--- config.mk ---
export PLATFORM = asap7
export DESIGN_NAME = pixclk_dcm_supervisor
export DESIGN_NICKNAME = d
export VERILOG_FILES = /design/src/rtl/pixclk_dcm_supervisor.sv
export SDC_FILE = /design/constraint.sdc
export NUM_CORES = 1
export LEC_CHECK = 0
export ABC_AREA = 1
export BUFFER_PORTS_ARGS = -buffer_cell BUFx3_ASAP7_75t_R
export CORE_MARGIN = 1
export CORE_UTILIZATION = 45
export CORNER = TC
export CTS_CLUSTER_DIAMETER = 25
export CTS_CLUSTER_SIZE = 24
export DETAILED_ROUTE_END_ITERATION = 12
export PLACE_DENSITY_LB_ADDON = 0.25
export SYNTH_ARGS = -nofsm -noshare
export SYNTH_HDL_FRONTEND = slang
export SYNTH_SLANG_ARGS = --single-unit
--- constraint.sdc ---
# times in ps, capacitances in fF
create_clock -name sys_clk -period 388 [get_ports sys_clk]
set_clock_uncertainty 10 [all_clocks]
set_input_delay 77.6 -clock sys_clk [delete_from_list [all_inputs] [get_ports sys_clk]]
set_output_delay 77.6 -clock sys_clk [all_outputs]
set_load 2 [all_outputs]
--- src/rtl/pixclk_dcm_supervisor.sv ---
// Pixel-clock DCM supervisor: pulses the DCM reset, waits for lock, checks pix_tick rate per window, retries on failure.
// Async inputs see 2-FF sync (lock: 2 cycles, tick edges: 3 cycles); outputs are registered from next state, no backpressure.
module pixclk_dcm_supervisor #(
  parameter int unsigned C_RESET_CYCLES = 16,
  parameter int unsigned C_LOCK_TIMEOUT = 65536,
  parameter int unsigned C_WINDOW       = 1024,
  parameter int unsigned C_EDGES_MIN    = 40,
  parameter int unsigned C_EDGES_MAX    = 52,
  parameter int unsigned C_MAX_RETRIES  = 7
) (
  input  logic       sys_clk,
  input  logic       sys_rst_n,
  input  logic       pix_tick,
  input  logic       pix_dcm_locked,
  input  logic       restart_req,
  output logic       reset_pixdcm,
  output logic       pix_clk_ok,
  output logic       fail,
  output logic [3:0] retry_count,
  output logic [2:0] state
);

  localparam int unsigned TMAX0 = (C_RESET_CYCLES > C_LOCK_TIMEOUT) ? C_RESET_CYCLES : C_LOCK_TIMEOUT;
  localparam int unsigned TMAX  = (TMAX0 > C_WINDOW) ? TMAX0 : C_WINDOW;
  localparam int unsigned TW    = $clog2(TMAX + 1);

  localparam logic [TW-1:0] RST_LAST = TW'(C_RESET_CYCLES - 1);
  localparam logic [TW-1:0] TO_LAST  = TW'(C_LOCK_TIMEOUT - 1);
  localparam logic [TW-1:0] WIN_LAST = TW'(C_WINDOW - 1);
  localparam logic [7:0]    EMIN     = 8'(C_EDGES_MIN);
  localparam logic [7:0]    EMAX     = 8'(C_EDGES_MAX);
  localparam logic [4:0]    MAXR     = 5'(C_MAX_RETRIES);

  typedef enum logic [2:0] {
    ST_RESET     = 3'd0,
    ST_WAIT_LOCK = 3'd1,
    ST_MEASURE   = 3'd2,
    ST_RUN       = 3'd3,
    ST_FAIL      = 3'd4
  } state_e;

  state_e        state_q, state_d;
  logic [TW-1:0] tmr_q, tmr_d;
  logic [7:0]    edge_q, edge_d;
  logic [3:0]    retry_q, retry_d;
  logic [2:0]    tick_q;
  logic [1:0]    lock_q;
  logic          rst_dcm_q, ok_q, fail_q;

  logic       tick_edge, lock_ok, win_end, in_range, failure;
  logic [7:0] edge_sum;
  logic [4:0] retry_inc;

  assign tick_edge = tick_q[1] & ~tick_q[2];
  assign lock_ok   = lock_q[1];
  assign win_end   = (tmr_q == WIN_LAST);
  assign edge_sum  = (edge_q == 8'hFF) ? 8'hFF : edge_q + {7'd0, tick_edge};
  assign in_range  = (edge_sum >= EMIN) && (edge_sum <= EMAX);
  assign retry_inc = {1'b0, retry_q} + 5'd1;

  always_comb begin
    state_d = state_q;
    tmr_d   = tmr_q;
    edge_d  = edge_q;
    retry_d = retry_q;
    failure = 1'b0;
    case (state_q)
      ST_RESET: begin
        if (tmr_q == RST_LAST) begin
          state_d = ST_WAIT_LOCK;
          tmr_d   = '0;
        end else begin
          tmr_d = tmr_q + TW'(1);
        end
      end
      ST_WAIT_LOCK: begin
        if (lock_ok) begin
          state_d = ST_MEASURE;
          tmr_d   = '0;
          edge_d  = '0;
        end else if (tmr_q == TO_LAST) begin
          failure = 1'b1;
        end else begin
          tmr_d = tmr_q + TW'(1);
        end
      end
      ST_MEASURE, ST_RUN: begin
        // Lock loss and a bad count on the same cycle collapse into one failure.
        if (!lock_ok || (win_end && !in_range)) begin
          failure = 1'b1;
        end else if (win_end) begin
          state_d = ST_RUN;
          retry_d = '0;
          tmr_d   = '0;
          edge_d  = '0;
        end else begin
          tmr_d  = tmr_q + TW'(1);
          edge_d = edge_sum;
        end
      end
      ST_FAIL: begin
        state_d = ST_FAIL;
      end
      default: begin
        state_d = ST_RESET;
        tmr_d   = '0;
      end
    endcase

    if (failure) begin
      tmr_d  = '0;
      edge_d = '0;
      if (retry_inc >= MAXR) begin
        state_d = ST_FAIL;
        retry_d = 4'(C_MAX_RETRIES);
      end else begin
        state_d = ST_RESET;
        retry_d = retry_inc[3:0];
      end
    end

    if (restart_req) begin
      state_d = ST_RESET;
      retry_d = '0;
      tmr_d   = '0;
      edge_d  = '0;
    end
  end

  always_ff @(posedge sys_clk or negedge sys_rst_n) begin
    if (!sys_rst_n) begin
      state_q   <= ST_RESET;
      tmr_q     <= '0;
      edge_q    <= '0;
      retry_q   <= '0;
      tick_q    <= '0;
      lock_q    <= '0;
      rst_dcm_q <= 1'b1;
      ok_q      <= 1'b0;
      fail_q    <= 1'b0;
    end else begin
      state_q   <= state_d;
      tmr_q     <= tmr_d;
      edge_q    <= edge_d;
      retry_q   <= retry_d;
      tick_q    <= {tick_q[1:0], pix_tick};
      lock_q    <= {lock_q[0], pix_dcm_locked};
      rst_dcm_q <= (state_d == ST_RESET) || (state_d == ST_FAIL);
      ok_q      <= (state_d == ST_RUN);
      fail_q    <= (state_d == ST_FAIL);
    end
  end

  assign reset_pixdcm = rst_dcm_q;
  assign pix_clk_ok   = ok_q;
  assign fail         = fail_q;
  assign retry_count  = retry_q;
  assign state        = state_q;

endmodule
--- asap7_excerpts/config.mk ---
# Excerpt of asap7/config.mk
# The design's config.mk overrides what is set with ?=.
export DONT_USE_CELLS          = *x1p*_ASAP7* *xp*_ASAP7*
export DONT_USE_CELLS          += SDF* ICG*
export MIN_ROUTING_LAYER       ?= M2
export MIN_CLK_ROUTING_LAYER   ?= M4
export MAX_ROUTING_LAYER       ?= M7
--- asap7_excerpts/tech.lef ---
# Excerpt of asap7/lef/asap7_tech_1x_201209.lef
LAYER M2
  TYPE ROUTING ;
  DIRECTION HORIZONTAL ;
  WIDTH 0.018 ;
  PITCH 0.045 0.036 ;
END M2
LAYER M3
  TYPE ROUTING ;
  DIRECTION VERTICAL ;
  PITCH 0.036 ;
  WIDTH 0.018 ;
END M3
LAYER M4
  TYPE ROUTING ;
  DIRECTION HORIZONTAL ;
  PITCH 0.048 ;
  WIDTH 0.024 ;
END M4
LAYER M5
  TYPE ROUTING ;
  DIRECTION VERTICAL ;
  PITCH 0.048 ;
  WIDTH 0.024 ;
END M5
LAYER M6
  TYPE ROUTING ;
  DIRECTION HORIZONTAL ;
  PITCH 0.064 ;
  WIDTH 0.032 ;
END M6
LAYER M7
  TYPE ROUTING ;
  DIRECTION VERTICAL ;
  PITCH 0.064 ;
  WIDTH 0.032 ;
  TYPE ROUTING ;
  DIRECTION VERTICAL ;
END M7
# Excerpt of asap7/lef/asap7sc7p5t_28_R_1x_220121a.lef
SITE asap7sc7p5t
  CLASS CORE ;
  SIZE 0.054 BY 0.270 ;
END asap7sc7p5t
--- asap7_excerpts/setRC.tcl ---
# Excerpt of asap7/setRC.tcl
# kohm/um and fF/um, for estimates until the routed wires are extracted.
set_layer_rc -layer M2 -resistance 4.62311E-02 -capacitance 1.84542E-01
set_layer_rc -layer M3 -resistance 3.63251E-02 -capacitance 1.53955E-01
set_layer_rc -layer M4 -resistance 2.03083E-02 -capacitance 1.89434E-01
set_layer_rc -layer M5 -resistance 1.93005E-02 -capacitance 1.71593E-01
set_layer_rc -layer M6 -resistance 1.18619E-02 -capacitance 1.76146E-01
set_layer_rc -layer M7 -resistance 1.25311E-02 -capacitance 1.47030E-01
set_wire_rc -signal -resistance 3.23151E-02 -capacitance 1.73323E-01
set_wire_rc -clock -resistance 5.13971E-02 -capacitance 1.44549E-01
--- asap7_excerpts/cells.lib ---
/* An excerpt, not the whole library; the values are those that the flow read. It holds, for a
   selection of cell families, the type with the most instances after synthesis (run 1). Some cells
   of the worst setup path after synthesis (run 1) are included. Delay tables are given for some
   arcs of that path, cut to the rows and columns near its slews and loads. Where several tables fit
   an arc's edges, the slowest sets its delay; tables that set no delay on this path are left out.
   Further tables are examples, with their first few index points only. All files have the units and
   conditions of the first. Other cells, attributes and tables are omitted. */
/* asap7/lib/NLDM/asap7sc7p5t_INVBUF_RVT_TT_nldm_220122.lib.gz */
library (asap7sc7p5t_INVBUF_RVT_TT_nldm_211120) {
  delay_model : table_lookup;
  capacitive_load_unit (1,ff);
  leakage_power_unit : "1pW";
  time_unit : "1ps";
  voltage_unit : "1V";
  input_threshold_pct_fall : 50;
  input_threshold_pct_rise : 50;
  nom_temperature : 25;
  nom_voltage : 0.7;
  output_threshold_pct_fall : 50;
  output_threshold_pct_rise : 50;
  slew_lower_threshold_pct_fall : 10;
  slew_lower_threshold_pct_rise : 10;
  slew_upper_threshold_pct_fall : 90;
  slew_upper_threshold_pct_rise : 90;
  operating_conditions (PVT_0P7V_25C) {
    process : 1;
    temperature : 25;
    voltage : 0.7;
  }
  lu_table_template (delay_template_7x7_x1) {
    variable_1 : input_net_transition;
    variable_2 : total_output_net_capacitance;
  }
  cell (BUFx6f_ASAP7_75t_R) {
    area : 0.1458;
    pin (Y) {
      direction : output;
      function : "A";
      max_capacitance : 184.32;
      timing () {
        related_pin : "A";
        timing_sense : positive_unate;
        timing_type : combinational;
        cell_rise (delay_template_7x7_x1) {
          index_1 ("10, 20");
          index_2 ("2.88, 5.76, 11.52");
          values ( \
            "16.4199, 18.8364, 23.095", \
            "19.7255, 22.1322, 26.3731" \
          );
        }
      }
    }
    pin (A) {
      direction : input;
      capacitance : 1.20287;
    }
  }
}
/* asap7/lib/NLDM/asap7sc7p5t_OA_RVT_TT_nldm_211120.lib.gz */
library (asap7sc7p5t_OA_RVT_TT_nldm_211120) {
  lu_table_template (delay_template_7x7_x1) {
    variable_1 : input_net_transition;
    variable_2 : total_output_net_capacitance;
  }
  cell (OAI21x1_ASAP7_75t_R) {
    area : 0.11664;
    leakage_power () {
      value : 140.085;
    }
    pin (Y) {
      direction : output;
      function : "(!A1 * !A2) + (!B)";
      max_capacitance : 46.08;
      timing () {
        related_pin : "B";
        timing_sense : negative_unate;
        timing_type : combinational;
        when : "(!A1 * A2)";
        cell_rise (delay_template_7x7_x1) {
          index_1 ("10, 20");
          index_2 ("0.72, 1.44");
          values ( \
            "7.60253, 9.22537", \
            "10.0604, 12.2765" \
          );
        }
      }
    }
    pin (A1) {
      direction : input;
      capacitance : 1.1124;
    }
    pin (A2) {
      direction : input;
      capacitance : 0.952497;
    }
    pin (B) {
      direction : input;
      capacitance : 1.25069;
    }
  }
}
/* asap7/lib/NLDM/asap7sc7p5t_SEQ_RVT_TT_nldm_220123.lib */
library (asap7sc7p5t_SEQ_RVT_TT_nldm_220123) {
  lu_table_template (delay_template_7x7) {
    variable_1 : input_net_transition;
    variable_2 : total_output_net_capacitance;
  }
  power_lut_template (passive_power_template_7x1) {
    variable_1 : input_transition_time;
  }
  cell (DFFASRHQNx1_ASAP7_75t_R) {
    area : 0.37908;
    leakage_power () {
      value : 288.555;
    }
    pin (QN) {
      direction : output;
      function : "IQN";
      max_capacitance : 46.08;
      timing () {
        related_pin : "CLK";
        timing_sense : non_unate;
        timing_type : rising_edge;
        cell_rise (delay_template_7x7) {
          index_1 ("5, 10");
          index_2 ("2.88, 5.76, 11.52");
          values ( \
            "65.0016, 79.1087, 103.387", \
            "66.7304, 80.8384, 105.117" \
          );
        }
      }
    }
    pin (CLK) {
      direction : input;
      capacitance : 0.462899;
      internal_power () {
        when : "(!D * !RESETN * !SETN * !QN)";
        rise_power (passive_power_template_7x1) {
          index_1 ("5, 10");
          values ( \
            "0.267014, 0.264108" \
          );
        }
      }
    }
    pin (D) {
      direction : input;
      capacitance : 0.561679;
    }
    pin (RESETN) {
      direction : input;
      capacitance : 0.73979;
    }
    pin (SETN) {
      direction : input;
      capacitance : 1.07945;
    }
    ff (IQN,IQNN) {
      clear : "!SETN";
      clocked_on : "CLK";
      next_state : "!D";
      preset : "!RESETN";
    }
  }
}
/* asap7/lib/NLDM/asap7sc7p5t_SIMPLE_RVT_TT_nldm_211120.lib.gz */
library (asap7sc7p5t_SIMPLE_RVT_TT_nldm_211120) {
  lu_table_template (delay_template_7x7_x1) {
    variable_1 : input_net_transition;
    variable_2 : total_output_net_capacitance;
  }
  power_lut_template (power_template_7x7_x1) {
    variable_1 : input_transition_time;
    variable_2 : total_output_net_capacitance;
  }
  cell (AND3x1_ASAP7_75t_R) {
    area : 0.08748;
    pin (Y) {
      direction : output;
      function : "(A * B * C)";
      max_capacitance : 46.08;
      timing () {
        related_pin : "A";
        timing_sense : positive_unate;
        timing_type : combinational;
        cell_rise (delay_template_7x7_x1) {
          index_1 ("5, 10, 20");
          index_2 ("0.72, 1.44");
          values ( \
            "21.9032, 25.6856", \
            "23.199, 27.0287", \
            "26.0651, 29.7847" \
          );
        }
      }
    }
    pin (A) {
      direction : input;
      capacitance : 0.589755;
    }
    pin (B) {
      direction : input;
      capacitance : 0.553015;
    }
    pin (C) {
      direction : input;
      capacitance : 0.55229;
    }
  }
  cell (NAND2x1_ASAP7_75t_R) {
    area : 0.08748;
    leakage_power () {
      value : 91.2355;
    }
    pin (Y) {
      direction : output;
      function : "(!A) + (!B)";
      max_capacitance : 46.08;
      internal_power () {
        related_pin : "B";
        rise_power (power_template_7x7_x1) {
          index_1 ("5, 10, 20");
          index_2 ("0.72, 1.44");
          values ( \
            "0.193895, 0.201608", \
            "0.186267, 0.19231", \
            "0.178721, 0.183319" \
          );
        }
      }
    }
    pin (A) {
      direction : input;
      capacitance : 0.990183;
    }
    pin (B) {
      direction : input;
      capacitance : 0.990331;
    }
  }
  cell (NAND3x2_ASAP7_75t_R) {
    area : 0.2916;
    pin (Y) {
      direction : output;
      function : "(!A) + (!B) + (!C)";
      max_capacitance : 92.16;
      timing () {
        related_pin : "A";
        timing_sense : negative_unate;
        timing_type : combinational;
        cell_rise (delay_template_7x7_x1) {
          index_1 ("10, 20, 40");
          index_2 ("5.76, 11.52");
          values ( \
            "20.9829, 32.7412", \
            "24.4955, 36.3726", \
            "31.6093, 43.3951" \
          );
        }
      }
    }
    pin (A) {
      direction : input;
      capacitance : 2.64384;
    }
    pin (B) {
      direction : input;
      capacitance : 2.58437;
    }
    pin (C) {
      direction : input;
      capacitance : 2.38467;
    }
  }
  cell (NOR2x2_ASAP7_75t_R) {
    area : 0.1458;
    pin (Y) {
      direction : output;
      function : "(!A * !B)";
      max_capacitance : 92.16;
      timing () {
        related_pin : "B";
        timing_sense : negative_unate;
        timing_type : combinational;
        cell_fall (delay_template_7x7_x1) {
          index_1 ("20, 40, 80, 160");
          index_2 ("1.44, 2.88, 5.76, 11.52, 23.04");
          values ( \
            "11.8038, 14.945, 20.0166, 29.4381, 48.2054", \
            "15.4181, 19.7415, 26.3428, 36.6075, 55.2911", \
            "20.3562, 26.1443, 35.2838, 48.8873, 69.9344", \
            "27.1927, 35.0518, 47.4939, 66.1956, 94.2054" \
          );
        }
      }
    }
    pin (A) {
      direction : input;
      capacitance : 1.93079;
    }
    pin (B) {
      direction : input;
      capacitance : 2.05083;
    }
  }
}
# Yosys cells after proc, flatten, opt, wreduce, memory -nomap -nowiden

Index checks and enable logic that the tools add are counted.
W data, S select, Z words.

Register bits after elaboration: 40
Bits in latches: 0
Bits in writable memories: 0
Bits in read-only memories: 0
Bits of input ports: 5
Output and inout port bits: 10
Logic and storage cells: 80
Memories: 0

$add $sub $neg: 3
$mul: 0
Div/mod/pow operators: 0
Magnitude comparators: 3
Eq/ne operators: 15
Shift-type cells: 0
Multiplexer cells: 33
Bitwise logic cells: 2
Reduce and logical (&&, ||, !) cells: 15

Operators by type and width:

| cell                    | number |
|---|---|
| $mux W17                | 7 |
| $pmux W17 S4            | 1 |
| $mux W8                 | 6 |
| $mux W4                 | 6 |
| $mux W3                 | 7 |
| $add A17 B1 Y17 const B | 1 |
| $eq A17 B10 Y1 const B  | 1 |
| $eq A17 B16 Y1 const B  | 1 |
| $eq A17 B4 Y1 const B   | 1 |
| $pmux W8 S2             | 1 |
| $pmux W3 S4             | 1 |
| $eq A3 B2 Y1 const B    | 3 |
| $reduce_and A3 Y1       | 3 |
| $add A8 B1 Y8           | 1 |
| $eq A8 B8 Y1 const B    | 1 |
| $ge A8 B6 Y1 const B    | 1 |
| $le A8 B6 Y1 const B    | 1 |
| $ne A4 B4 Y1 const B    | 2 |
| $eq A3 B3 Y1 const B    | 2 |
| $logic_not A3 Y1        | 2 |
| $ne A3 B3 Y1 const B    | 2 |
| $reduce_bool A3 Y1      | 2 |
| $add A4 B1 Y5 const B   | 1 |
| $ge A5 B3 Y1 const B    | 1 |
| 11 further kinds        | 16 |

# Depth between registers and ports, before layout

Gate-level depths: netlist (run 1).

Depth after elaboration: 15
Depth in mapped cells: 15
Mapped depth without buffers: 14

# Worst setup path after synthesis (run 1)

Ideal clock, no wire load.

Kind: flip-flop to flip-flop
Start point: register tmr_q[0]
End point: register tmr_q[4]
Library setup time: 28.4 ps
Arrival: 355.6 ps
Required time: 349.6 ps
Path slack: -5.9 ps
Cell stages (with the launch flop): 14
Path buffers: 1
Period minus slack after synthesis: 393.9 ps
Path through: DFFASRHQNx1 NOR2x2 NAND2x2 NOR2x2 NAND2x2 NOR2x2 NAND3x2 OAI21x1 AND2x4 INVx2 BUFx6f AND3x1 NAND2x1 OAI21x1

Cells in the longest elaborated chain, start to end: 7
Elaborated cells on any way between the ends: 22
Classes of those cells: 1 x add/sub; 6 x eq/ne; 12 x mux; 3 x reduce/logical

Ends and longest elaborated chain:

| what                                                    | RTL line | source |
|---|---|---|
| start: declaration                                      | 43       | `logic [TW-1:0] tmr_q, tmr_d;` |
| start signal: assignment                                | 143      | `tmr_q <= tmr_d;` |
| branches (longest 7 deep; another with $add A17 B1 Y17) | n/a      |  |

Several ways; the timed one is not identified. The select of a mux whose other input is x is not followed.
A chain may end at the register's enable or synchronous reset.

# Worst setup path in the final report (run 1)

Start point: register tmr_q[1]
End point: register edge_q[3]

Cells in the longest elaborated chain, start to end: 7
Elaborated cells on any way between the ends: 17
Classes of those cells: 4 x eq/ne; 9 x mux; 4 x reduce/logical

Ends and longest elaborated chain:

| what                                                          | RTL line | source |
|---|---|---|
| $eq A17 B10 Y1                                                | 56       | `assign win_end = (tmr_q == WIN_LAST);` |
| $logic_and A1 B1 Y1                                           | 89       | `if (!lock_ok \|\| (win_end && !in_range)) begin` |
| $logic_or A1 B1 Y1                                            | 89       |  |
| $mux W1                                                       | 89       |  |
| $pmux W1 S2                                                   | 67       | `case (state_q)` |
| $ne A4 B4 Y1 (no source line), or another cell as far along   | n/a      |  |
| $reduce_and A3 Y1 (no source line) or $mux W8 (tied branches) | n/a      |  |
| end signal: assignment                                        | 144      | `edge_q <= edge_d;` |
| end: declaration                                              | 44       | `logic [7:0] edge_q, edge_d;` |

Several ways; a longest one is shown, not always the timed one. The select of a mux whose other input is x is not followed.

# Cells and area after synthesis (run 1), for the excerpt's cell types

Instances and area:

| cell                          | number | total area (um2) |
|---|---|---|
| NAND2x1                       | 45     | 3.937 |
| DFFASRHQNx1                   | 38     | 14.405 |
| OAI21x1                       | 33     | 3.849 |
| AND3x1                        | 19     | 1.662 |
| NOR2x2                        | 6      | 0.875 |
| BUFx6f                        | 3      | 0.437 |
| NAND3x2                       | 2      | 0.583 |
| types not in the excerpt (25) | 138    | 13.107 |
| all cells                     | 284    | 38.856 |

# Cell delays on the worst setup path before layout (run 1)

Ideal clock, no wire load.

Kind: flip-flop to flip-flop
Launch clock arrival: 0.0 ps

Arcs:

| cell        | pins      | edge in and out | input slew (ps) | load capacitance (fF) | cell delay (ps) | arrival at the output (ps) |
|---|---|---|---|---|---|---|
| DFFASRHQNx1 | CLK to QN | rise to rise    | 0.0             | 4.62                  | 71.8            | 71.8 |
| NOR2x2      | B to Y    | rise to fall    | 53.8            | 2.96                  | 22.2            | 93.9 |
| NAND2x2     | B to Y    | fall to rise    | 23.2            | 3.04                  | 18.2            | 112.1 |
| NOR2x2      | B to Y    | rise to fall    | 24.5            | 3.81                  | 17.8            | 129.9 |
| NAND2x2     | B to Y    | fall to rise    | 26.8            | 4.18                  | 21.8            | 151.6 |
| NOR2x2      | B to Y    | rise to fall    | 27.3            | 6.98                  | 24.4            | 176.0 |
| NAND3x2     | A to Y    | fall to rise    | 38.6            | 6.04                  | 31.7            | 207.7 |
| OAI21x1     | A2 to Y   | rise to fall    | 43.9            | 5.29                  | 30.2            | 237.9 |
| AND2x4      | A to Y    | fall to fall    | 45.0            | 4.34                  | 34.2            | 272.1 |
| INVx2       | A to Y    | fall to rise    | 13.2            | 3.56                  | 13.7            | 285.8 |
| BUFx6f      | A to Y    | rise to rise    | 18.3            | 7.84                  | 23.1            | 308.9 |
| AND3x1      | A to Y    | rise to rise    | 15.9            | 0.99                  | 26.3            | 335.2 |
| NAND2x1     | A to Y    | rise to fall    | 15.4            | 1.25                  | 11.5            | 346.7 |
| OAI21x1     | B to Y    | fall to rise    | 17.0            | 0.56                  | 8.9             | 355.6 |

Arrival: 355.6 ps
Required time: 349.6 ps
Path slack: -5.9 ps

==> summary.md, run 1 <==
| Metric | Value |
|---|---|
| Die area | `127.5 µm²` |
| F_max | `2544 MHz` |
| CTS max path bufs | `2` |
| Hold Path Class | `input port to async pin` |
| GP Congestion | `0.5275` |
| Most used cell, CP | `NOR2x2` |
| Crit Path Max Fanout | `8` |
| Clock latency on the worst-skew pair | `56 ps` |
| Slew Limit Fails | `0` |
| Crit path max-delay family | `simple AND/OR/NAND/NOR gates` |
| Status | `complete, but fails checks` |
| Relative slew slack | `0.6309` |
| Tmin final | `393.1 ps` |
| Hold Vio Cnt, Final | `0` |
| Synth warnings | `1` |
| Remaining DRCs | `0` |
| Proportion of power drawn by combinational gates | `0.142` |
| Commonest non-fill, non-tap cell in the layout | `NAND2x1` |
| Cells after synthesis | `284` |
| Dpl hpwl | `473 µm` |
| Critical path arrival | `420 ps` |
| Max Cap Viol | `0` |
| Slowest cell on crit path | `DFFASRHQNx1` |
| Die width | `11.29 µm` |
| Leading area contributor after synthesis | `DFFASRHQNx1` |
| Post-synth top area share | `0.3707` |
| Slew @ Worst Pin | `118.1 ps` |
| Largest net degree at the start of global routing | `39` |
| Drt pass-1 iters | `2` |
| Cell variety after synth | `32` |
| Grt ovf | `0` |
| Worst path bufs/invs | `0` |
| Worst hold margin | `18.93 ps` |
| Core Util, Final | `0.5514` |
| Sw frac | `0.3858` |
| Yosys reg bits | `38` |
| Port bufs | `13` |
| Total track usage | `0.06449` |
| Layout cell share with drive strength beyond 1 | `0.2735` |
| Synthesized area | `38.86 µm²` |
| RSZ-0062 raised after global routing | `yes` |
| Internal power | `0.09335 mW` |
| Via count | `2566` |
| DR vias/cell | `5.967` |
| H-tree Lvls | `2` |
| Drt wl/cell | `1.512 µm` |
| Power after layout | `0.1520 mW` |
| Largest stage delay on the critical path | `75 ps` |
| Sequential share of the synthesized area | `0.3707` |
| Number of global-route vias before repair | `2339` |
| Syn_area_per_cell | `0.1368 µm²` |
| Die height | `11.29 µm` |
| Root Buffer | `BUFx2` |
| Switching Power | `0.05866 mW` |
| Clk pwr share | `0.395` |
| Area after DPL | `44.26 µm²` |
| Design area | `46.74 µm²` |
| Sequential share of power | `0.463` |
| CTS clk-pin slew, worst paths | `41 ps` |
| Commonest cells after routing, fill and taps aside | `44 x NAND2x1, 38 x DFFASRHQNx1, 38 x TIEHIx1` |
| First-pass GRT wire length | `1.060 mm` |
| Std-Cell Rows | `34` |
| Startpoint Class | `register` |
| Clock sink total | `38` |
| Worst Path Required | `415 ps` |
| Final wirelength | `650 µm` |
| Synth top area cells | `DFFASRHQNx1 37%, NAND2x1 10%, OAI21x1 9.9%` |
| Leakage | `38.67 nW` |
| Failing checks | `negative setup slack` |
| Num CTS Buffers | `5` |
| Stages on the worst setup path | `12` |
| Final #Nets | `366` |
| CP Class | `register to register` |
| Core ar. | `84.77 µm²` |
| CTS tree | `done` |
| Setup-failing EPs final | `23` |
| Setup crit end kind | `register` |
| Ordered cell list for the critical path | `NOR2x2 > NAND2x2 > NOR2x2 > NAND2x2 > NOR2x2 > NAND3x2 > NOR2x1 > OAI21x1 > AOI21x1 > NOR3x2 > NAND2x1 > OAI21x1` |
| Worst IR Drop VDD | `0.001464 V` |
| # IOs | `15` |
| Post-DRT Antenna Nets | `0` |
| Area Overhead vs Synth | `20.30%` |
| Fill cells | `461` |
| Setup TNS | `-64.35 ps` |
| Fin worst setup slack | `-5.138 ps` |
| Antenna diodes | `0` |
| Initial core utilization | `0.4584` |
| Crit share post-route | `1.013` |
| Reg2Reg Depth | `12` |
| Power per Cell Area | `3253 nW/µm²` |
| Initial DRC count | `45` |
## power by group through the flow
| stage | logic (mW) | clock network (mW) | registers [mW] |
|---|---|---|---|
| 2_1_floorplan | 0.0129 | 0 | 0.0732 |
| 3_3_place_gp | 0.0186 | 0 | 0.0729 |
| 3_5_place_dp | 0.0187 | 0 | 0.0729 |
| 4_1_cts | 0.0187 | 0.0616 | 0.0702 |
| 5_1_grt | 0.0229 | 0.0653 | 0.0703 |
| 6_report | 0.0217 | 0.0601 | 0.0703 |
## what timing repair did
| action | 4_1_cts | 5_1_grt |
|---|---|---|
| hold endpoints to repair | 0 | 2 |
| hold buffers | 0 | 2 |
| setup endpoints to repair | 7 | 30 |
| resized for setup | 0 | 10 |
| pin swaps | 0 | 6 |
| setup buffers | 1 | 9 |
| cloned | 0 | 1 |
## worst paths after layout
| check | startpoint | endpoint | slack [ps] |
|---|---|---|---|
| min in group sys_clk | pix_tick | tick_q[0] | 19 |
| hold reg to reg | tick_q[0] | tick_q[1] | 35 |
| setup reg to reg | tmr_q[1] | edge_q[3] | -5 |
| max in group asynchronous | sys_rst_n | reset_pixdcm | 288 |
| hold / removal | sys_rst_n | edge_q[2] | 19 |
| setup / recovery | tmr_q[1] | edge_q[3] | -5 |
## cells in the mapped netlist (all sizes together)
master     count
DFFASRHQN     38
AND3          19
XOR2           7
OR2            1
OA211          4
NOR3           5
NOR2          32
AND4           1
OAI21         33
OR3            6
INV           35
AND5           1
TIEHI          1
BUF           10
NAND3         11
OA21           3
XNOR2          2
NAND2         49
AOI21         11
AO21           5
AND2           9
TIELO          1
## kinds of logic (layout without fill, tap and decap cells)
| group | Yosys count | count (layout) | share of synthesized area |
|---|---|---|---|
| XOR/XNOR | 9 | 9 | 0.03715 |
| AND/OR/NAND/NOR | 134 | 134 | 0.3595 |
| buffers and inverters | 45 | 86 | 0.06717 |
| AO/OA/AOI/OAI | 56 | 56 | 0.1632 |
| other | 2 | 39 | 0.002251 |
| flip-flops | 38 | 38 | 0.3707 |
## per-stage QoR
stage | instances | worst slack (ps)
floorplan | 321 | -1.904
global placement | 409 | 7.708
detailed placement | 409 | 3.981
CTS | 418 | 0.6815
global route | 430 | -18.26
finish | 430 | -5.138
## worst reg2reg max path, stage delays in order (launching register included)
cell         delay [ps]
DFFASRHQNx1          75
NOR2x2               22
NAND2x2              18
NOR2x2               18
NAND2x2              23
NOR2x2               26
NAND3x2              28
NOR2x1               18
OAI21x1              14
AOI21x1              21
NOR3x2               32
NAND2x1              46
OAI21x1              23
## area by class of cell
cell class / count / area, µm² / share of cell area
Multi-Input combinational cell: 199 / 22.21 / 0.4750
Timing Repair Buffer: 43 / 4.199 / 0.08983
Sequential cell: 38 / 14.41 / 0.3082
Tap cell: 68 / 1.983 / 0.04242
Inverter: 35 / 1.633 / 0.03493
Tie cell: 39 / 1.706 / 0.03649
Clock inverter: 3 / 0.2479 / 0.005303
Clock buffer: 5 / 0.3645 / 0.007798
## layer usage
layer	part of all wire	global-route usage	vias to the layer above	wire length, µm
M1	-	-	1020	-
M2	0.40	0.1512	1442	262
M3	0.52	0.1307	92	339
M4	0.054	0.01776	12	35
M5	0.018	0.01408	0	12
M6	0	0	0	0
M7	0	0	-	0
## state kept, by name, indices dropped and copies added (netlist names)
register      cells
edge_q            8
lock_q            2
pix_clk_ok        1
reset_pixdcm      1
retry_count       3
state             3
tick_q            3
tmr_q            17
(Power assumes the default switching activity.)
==> run 2: changes to the inputs <==
Settings changed: CORE_UTILIZATION 45 to 32, HOLD_SLACK_MARGIN set to 10.0, PLACE_DENSITY_LB_ADDON 0.25 to unset.
==> run 2 against run 1 <==
Effect of this change:
- the run now ends clean
- setup slack gained 11 ps
- hold slack better by 2.5 ps
- sequential share of layout area decreased by 0.78 points
- final area up 2.6%
- register-to-register slack improved by 11 ps
- first-iteration DRC count is 36% lower
- die area up 33%
- routed wire length down 2.3%
- largest cell class unchanged
- largest power group unchanged
- highest routed layer unchanged
==> summary.md, run 2 (same netlist as run 1, synthesis figures left out) <==
| Metric | Value |
|---|---|
| Slew Limit Fails | `0 (unchanged)` |
| Area Overhead vs Synth | `23.41%` |
| Num CTS Buffers | `5 (unchanged)` |
| Grt ovf | `0 (unchanged)` |
| Worst Path Required | `417 ps (+3 ps)` |
| # IOs | `15 (unchanged)` |
| Final #Nets | `374 (+2.2%)` |
| Crit path max-delay family | `simple AND/OR/NAND/NOR gates` |
| Status | `finished clean` |
| Tmin final | `382.2 ps (-10.91 ps)` |
| Remaining DRCs | `0 (unchanged)` |
| Antenna diodes | `0 (unchanged)` |
| Inst Count DP | `423 (+3.4%)` |
| Layout cell share with drive strength beyond 1 | `0.2946 (+0.02111)` |
| Die height | `13.02 µm (+15%)` |
| Crit share post-route | `0.9851 (-0.02811)` |
| Crit Path Max Fanout | `8 (unchanged)` |
| Startpoint Class | `register` |
| Slowest cell on crit path | `DFFASRHQNx1` |
| Leakage | `40.75 nW (+5.4%)` |
| Die width | `13.02 µm (+15%)` |
| First-pass GRT wire length | `1.097 mm (+3.5%)` |
| RSZ-0062 raised after global routing | `yes` |
| Relative slew slack | `0.6143 (-0.01661)` |
| Root Buffer | `BUFx4` |
| Post-DRT Antenna Nets | `0 (unchanged)` |
| M3 routed WL | `326 µm (-3.8%)` |
| Drt pass-1 iters | `4 (+2)` |
| Power after layout | `0.1617 mW (+6.3%)` |
| Final wirelength | `635 µm (-2.3%)` |
| Setup-failing EPs final | `0 (-100%)` |
| CTS tree | `done` |
| Top flop regs | `tmr_q x17, edge_q x8` |
| Core ar. | `118.4 µm² (+40%)` |
| Port bufs | `13 (unchanged)` |
| GP Congestion | `0.5404 (+2.4%)` |
| DR vias/cell | `5.611 (-6.0%)` |
| Ordered cell list for the critical path | `NOR2x2 > NAND2x2 > NOR2x2 > NAND2x2 > NOR2x2 > NAND3x2 > NOR2x1 > OAI21x1 > AOI21x1 > NOR3x2 > BUFx6f > NAND2x2 > OAI21x1` |
| M2 WL | `270 µm (+3.1%)` |
| Hold Path Class | `input port to async pin` |
| Total track usage | `0.04877 (-0.01572)` |
| Worst IR Drop VDD | `0.001809 V (+24%)` |
| Slew @ Worst Pin | `123.4 ps (+5.315 ps)` |
| Critical path arrival | `411 ps (-8 ps)` |
| Clock latency on the worst-skew pair | `57 ps (+2 ps)` |
| Setup TNS | `0 ps (+64.35 ps)` |
| Most flops, register | `tmr_q` |
| Max FFs per register | `17 (unchanged)` |
| Fill cells | `591 (+28%)` |
| Worst hold margin | `21.46 ps (+2.535 ps)` |
| Max Cap Viol | `0 (unchanged)` |
| CTS max path bufs | `2 (unchanged)` |
| Routed wire length on M4 | `27 µm (-23%)` |
| Dpl hpwl | `480.7 µm (+1.6%)` |
| H-tree Lvls | `2 (unchanged)` |
| Post-Layout Cell Count | `450 (+4.7%)` |
| Largest net degree at the start of global routing | `39 (unchanged)` |
| CP Class | `register to register` |
| Drt wl/cell | `1.411 µm (-6.6%)` |
| Largest stage delay on the critical path | `71 ps (-5 ps)` |
| Hold Vio Cnt, Final | `0 (unchanged)` |
| Initial core utilization | `0.3282 (-0.1302)` |
| Via count | `2525 (-1.6%)` |
| CTS clk-pin slew, worst paths | `25 ps (-15 ps)` |
| Setup crit end kind | `register` |
| Core Util, Final | `0.4050 (-0.1464)` |
| Clock sink total | `38 (unchanged)` |
| Std-Cell Rows | `40 (+18%)` |
| Commonest cells after routing, fill and taps aside | `41 x NAND2x1, 41 x BUFx3, 38 x DFFASRHQNx1, 38 x TIEHIx1, 33 x OAI21x1` |
| Power per Cell Area | `3371 nW/µm² (+3.6%)` |
| Initial DRC count | `29 (-36%)` |
| Die area | `169.5 µm² (+33%)` |
| Number of global-route vias before repair | `2435 (+4.1%)` |
| Worst path bufs/invs | `1 (+1)` |
| F_max | `2616 MHz (+2.9%)` |
run 2: final cells by class:
cell class                      instances  area [µm²]  area share
Multi-Input combinational cell        199       22.25      0.4640
Sequential cell                        38       14.41      0.3004
Clock inverter                          3      0.2479    0.005169
Timing Repair Buffer                   51       4.870      0.1016
Clock buffer                            5      0.5103     0.01064
Tie cell                               39       1.706     0.03557
Tap cell                               80       2.333     0.04865
Inverter                               35       1.633     0.03405
run 2: final timing paths:
check / depth (start not counted) / slack (ps) / end / from
worst max-delay path: 13 / 6 / edge_q[0] / tmr_q[0]
worst min-delay path: 1 / 21 / edge_q[2] / sys_rst_n
worst min register to register: 1 / 36 / tick_q[1] / tick_q[0]
min in group sys_clk: 2 / 24 / lock_q[0] / pix_dcm_locked
max in group asynchronous: 1 / 288 / reset_pixdcm / sys_rst_n
worst max register to register: 13 / 6 / edge_q[0] / tmr_q[0]
run 2: what timing repair did:
item | 4_1_cts | 5_1_grt
setup endpoints to repair | 13 | 30
hold buffers | 2 | 0
endpoints found under the hold margin | 2 | 0
cloned | 0 | 1
gates resized for setup | 0 | 13
setup buffers | 2 | 14
pin swaps | 1 | 9
run 2: power breakdown:
part / internal, mW / total (mW) / switching [mW]
clock network: 0.0269 / 0.0703 / 0.0434
logic: 0.00687 / 0.0206 / 0.0137
registers: 0.0695 / 0.0707 / 0.00123
run 2: through the flow:
| step | area (µm²) | worst slack [ps] |
|---|---|---|
| 5_1_grt | 47.95 | -9.267 |
| 3_3_place_gp | 44.73 | 4.850 |
| 2_1_floorplan | 40.52 | -1.904 |
| 6_report | 47.95 | 5.769 |
| 4_1_cts | 45.93 | 0.3877 |
| 3_5_place_dp | 44.73 | 3.348 |
run 2: routing by layer:
metal  share of wire  vias up  GRT usage
M1                 -     1037          -
M2              0.43     1400     0.1154
M3              0.51       76    0.09993
M4             0.043       12    0.01053
M5             0.017        0    0.01137
M6                 0        0          0
M7                 0        -          0
==> run 3: changes to the inputs <==
Settings changed: CORE_UTILIZATION 32 to 55, PLACE_DENSITY set to 0.78.
==> run 3 against run 2 <==
Effect of this change:
- register-to-register slack worse by 2 ps
- sequential share of layout area up 0.40 points
- hold slack worse by 0.64 ps
- via count grew 5.8%
- count of clock-buffer cells in the layout unchanged
- cell count down 3.3%
- setup slack lost 2.3 ps
- sequential power about the same
- first-iteration DRC count increased by 38%
- die area is 36% lower
- clock power fell by 16%
- critical endpoint is now tmr_q[16]
- largest cell class unchanged
==> summary.md, run 3 (same netlist as run 1, synthesis figures left out) <==
| Metric | Value |
|---|---|
| Max FFs per register | `17 (unchanged)` |
| Remaining DRCs | `0 (unchanged)` |
| # IOs | `15 (unchanged)` |
| Worst Path Required | `415 ps (-2 ps)` |
| Number of global-route vias before repair | `2422 (-0.53%)` |
| WHS Path Cells | `2` |
| Dpl hpwl | `497.5 µm (+3.5%)` |
| CP Class | `register to register` |
| Hold endpoint | `tick_q[0]` |
| Commonest cells after routing, fill and taps aside | `47 x BUFx3, 43 x NAND2x1, 38 x DFFASRHQNx1, 38 x TIEHIx1, 33 x OAI21x1` |
| H-tree Lvls | `2 (unchanged)` |
| Antenna diodes | `0 (unchanged)` |
| Worst hold margin | `20.83 ps (-0.6351 ps)` |
| Crit Path Max Fanout | `5 (-3)` |
| Drt pass-1 iters | `3 (-1)` |
| Post-Layout Cell Count | `435 (-3.3%)` |
| CTS max path bufs | `2 (unchanged)` |
| F_max | `2601 MHz (-0.59%)` |
| Inst Count DP | `405 (-4.3%)` |
| Commonest non-fill, non-tap cell in the layout | `BUFx3` |
| Post-DRT Antenna Nets | `0 (unchanged)` |
| Grt ovf | `0 (unchanged)` |
| Std-Cell Rows | `30 (-25%)` |
| Clock sink total | `38 (unchanged)` |
| Max Cap Viol | `0 (unchanged)` |
| Die area | `108.3 µm² (-36%)` |
| CTS clk-pin slew, worst paths | `40 ps (+14 ps)` |
| Final #Nets | `379 (+1.3%)` |
| Largest net degree at the start of global routing | `39 (unchanged)` |
| Crit. Startpoint | `tmr_q[0]` |
| Drt wl/cell | `1.536 µm (+8.8%)` |
| Crit share post-route | `0.9910 (+0.005896)` |
| Clock latency on the worst-skew pair | `55 ps (-3 ps)` |
| Critical path arrival | `412 ps (about the same)` |
| M2 WL | `249 µm (-7.8%)` |
| Leakage | `40.72 nW (about the same)` |
| Tmin final | `384.5 ps (+2.288 ps)` |
| DR vias/cell | `6.143 (+9.5%)` |
| Slew Limit Fails | `0 (unchanged)` |
| Reg-to-reg endpoint | `tmr_q[16]` |
| Root Buffer | `BUFx2` |
| Die height | `10.41 µm (-20%)` |
| GP Congestion | `0.5684 (+5.2%)` |
| Startpoint Class | `register` |
| Setup-failing EPs final | `0 (unchanged)` |
| Die width | `10.41 µm (-20%)` |
| Total track usage | `0.07688 (+0.02812)` |
| Power per Cell Area | `3177 nW/µm² (-5.8%)` |
| RR Startpoint | `tmr_q[0]` |
| HP Start | `pix_tick` |
| M3 routed WL | `348 µm (+6.7%)` |
| R2R setup slack | `3 ps (-2 ps)` |
| Most used cell, CP | `NOR2x2` |
| Relative slew slack | `0.6315 (+0.01719)` |
| RSZ-0062 raised after global routing | `yes` |
| Num CTS Buffers | `5 (unchanged)` |
| Routed wire length on M4 | `61 µm (+130%)` |
| Initial DRC count | `40 (+38%)` |
| Hold Path Class | `input port to register` |
| Core ar. | `67.80 µm² (-43%)` |
| Largest stage delay on the critical path | `74 ps (+4 ps)` |
| Slowest cell on crit path | `DFFASRHQNx1` |
| Hold Vio Cnt, Final | `0 (unchanged)` |
| Slew @ Worst Pin | `117.9 ps (-5.500 ps)` |
| Final wirelength | `668 µm (+5.2%)` |
| Top flop regs | `tmr_q x17, edge_q x8` |
| CTS tree | `done` |
| Layout cell share with drive strength beyond 1 | `0.2933 (-0.001261)` |
| Setup crit end kind | `register` |
| Worst IR Drop VDD | `0.001397 V (-23%)` |
| Area Overhead vs Synth | `21.80%` |
| Core Util, Final | `0.6981 (+0.2930)` |
| Reg2Reg Depth | `14 (+1)` |
| Initial core utilization | `0.5731 (+0.2449)` |
| Status | `finished clean` |
| Port bufs | `13 (unchanged)` |
| Most flops, register | `tmr_q` |
| First-pass GRT wire length | `1.103 mm (+0.55%)` |
| Ordered cell list for the critical path | `NOR2x2 > NAND2x2 > NOR2x2 > NAND2x2 > NOR2x2 > NAND3x2 > NOR2x1 > OAI21x1 > AOI21x1 > BUFx3 > NOR3x1 > BUFx3 > NAND3x1 > NAND2x1` |
| Via count | `2672 (+5.8%)` |
## run 3: worst max path at each step
stage                         endpoint  slack (ps)  cells past startpoint
after floorplan               tmr_q[4]          -2                     13
after global placement        state[2]          -3                     13
after detailed placement      state[2]         -12                     12
after CTS                 reset_pixdcm           2                     14
after global routing         edge_q[4]         -11                     13
final                        tmr_q[16]           3                     14
## run 3: final cells by class
type / count / area, µm²
well taps: 60 / 1.750
inverters: 35 / 1.648
multi-input cells: 200 / 22.10
tie cells: 39 / 1.706
clock buffers: 5 / 0.3645
repair buffers: 55 / 5.103
flip-flops and latches: 38 / 14.41
clock inverters: 3 / 0.2479
fillers: 361 / 20.47
## run 3: critical path, delay by kind of cell, from the launching register on
kind                   cells  cell delay [ps]
and+or+nand+nor           10              186
DFF                        1               74
buffers and inverters      2               57
AOI/OAI and AO/OA          2               37
## run 3: what timing repair did
action,CTS,global route
endpoints found under the setup margin,28,30
hold buffers,2,0
pin swaps,5,12
resized for setup,2,7
cloned,1,1
hold endpoints to repair,2,0
setup buffers,8,10
## run 3: report_power, final
group	switching [mW]	total (mW)	internal, mW
Combinational	0.0139	0.0211	0.00715
Sequential	0.00121	0.0704	0.0691
Clock	0.0422	0.0590	0.0168
## run 3: stage by stage
| stage | setup WS [ps] | power [mW] | cell area [µm²] | setup TNS, ps |
|---|---|---|---|---|
| floorplan | -1.904 | 0.08604 | 40.52 | -10.06 |
| global placement | -2.823 | 0.09126 | 44.32 | -12.66 |
| detailed placement | -12.04 | 0.09154 | 44.32 | -205.1 |
| CTS | 1.755 | 0.1499 | 46.13 | 0 |
| global route | -11.27 | 0.1560 | 47.33 | -208.1 |
| finish | 3.482 | 0.1504 | 47.33 | 0 |
## run 3: routing by layer
metal,share of wire,GRT usage
M7,0,0
M6,0,0
M5,0.012,0.01460
M4,0.091,0.02069
M3,0.52,0.1545
M2,0.37,0.1845
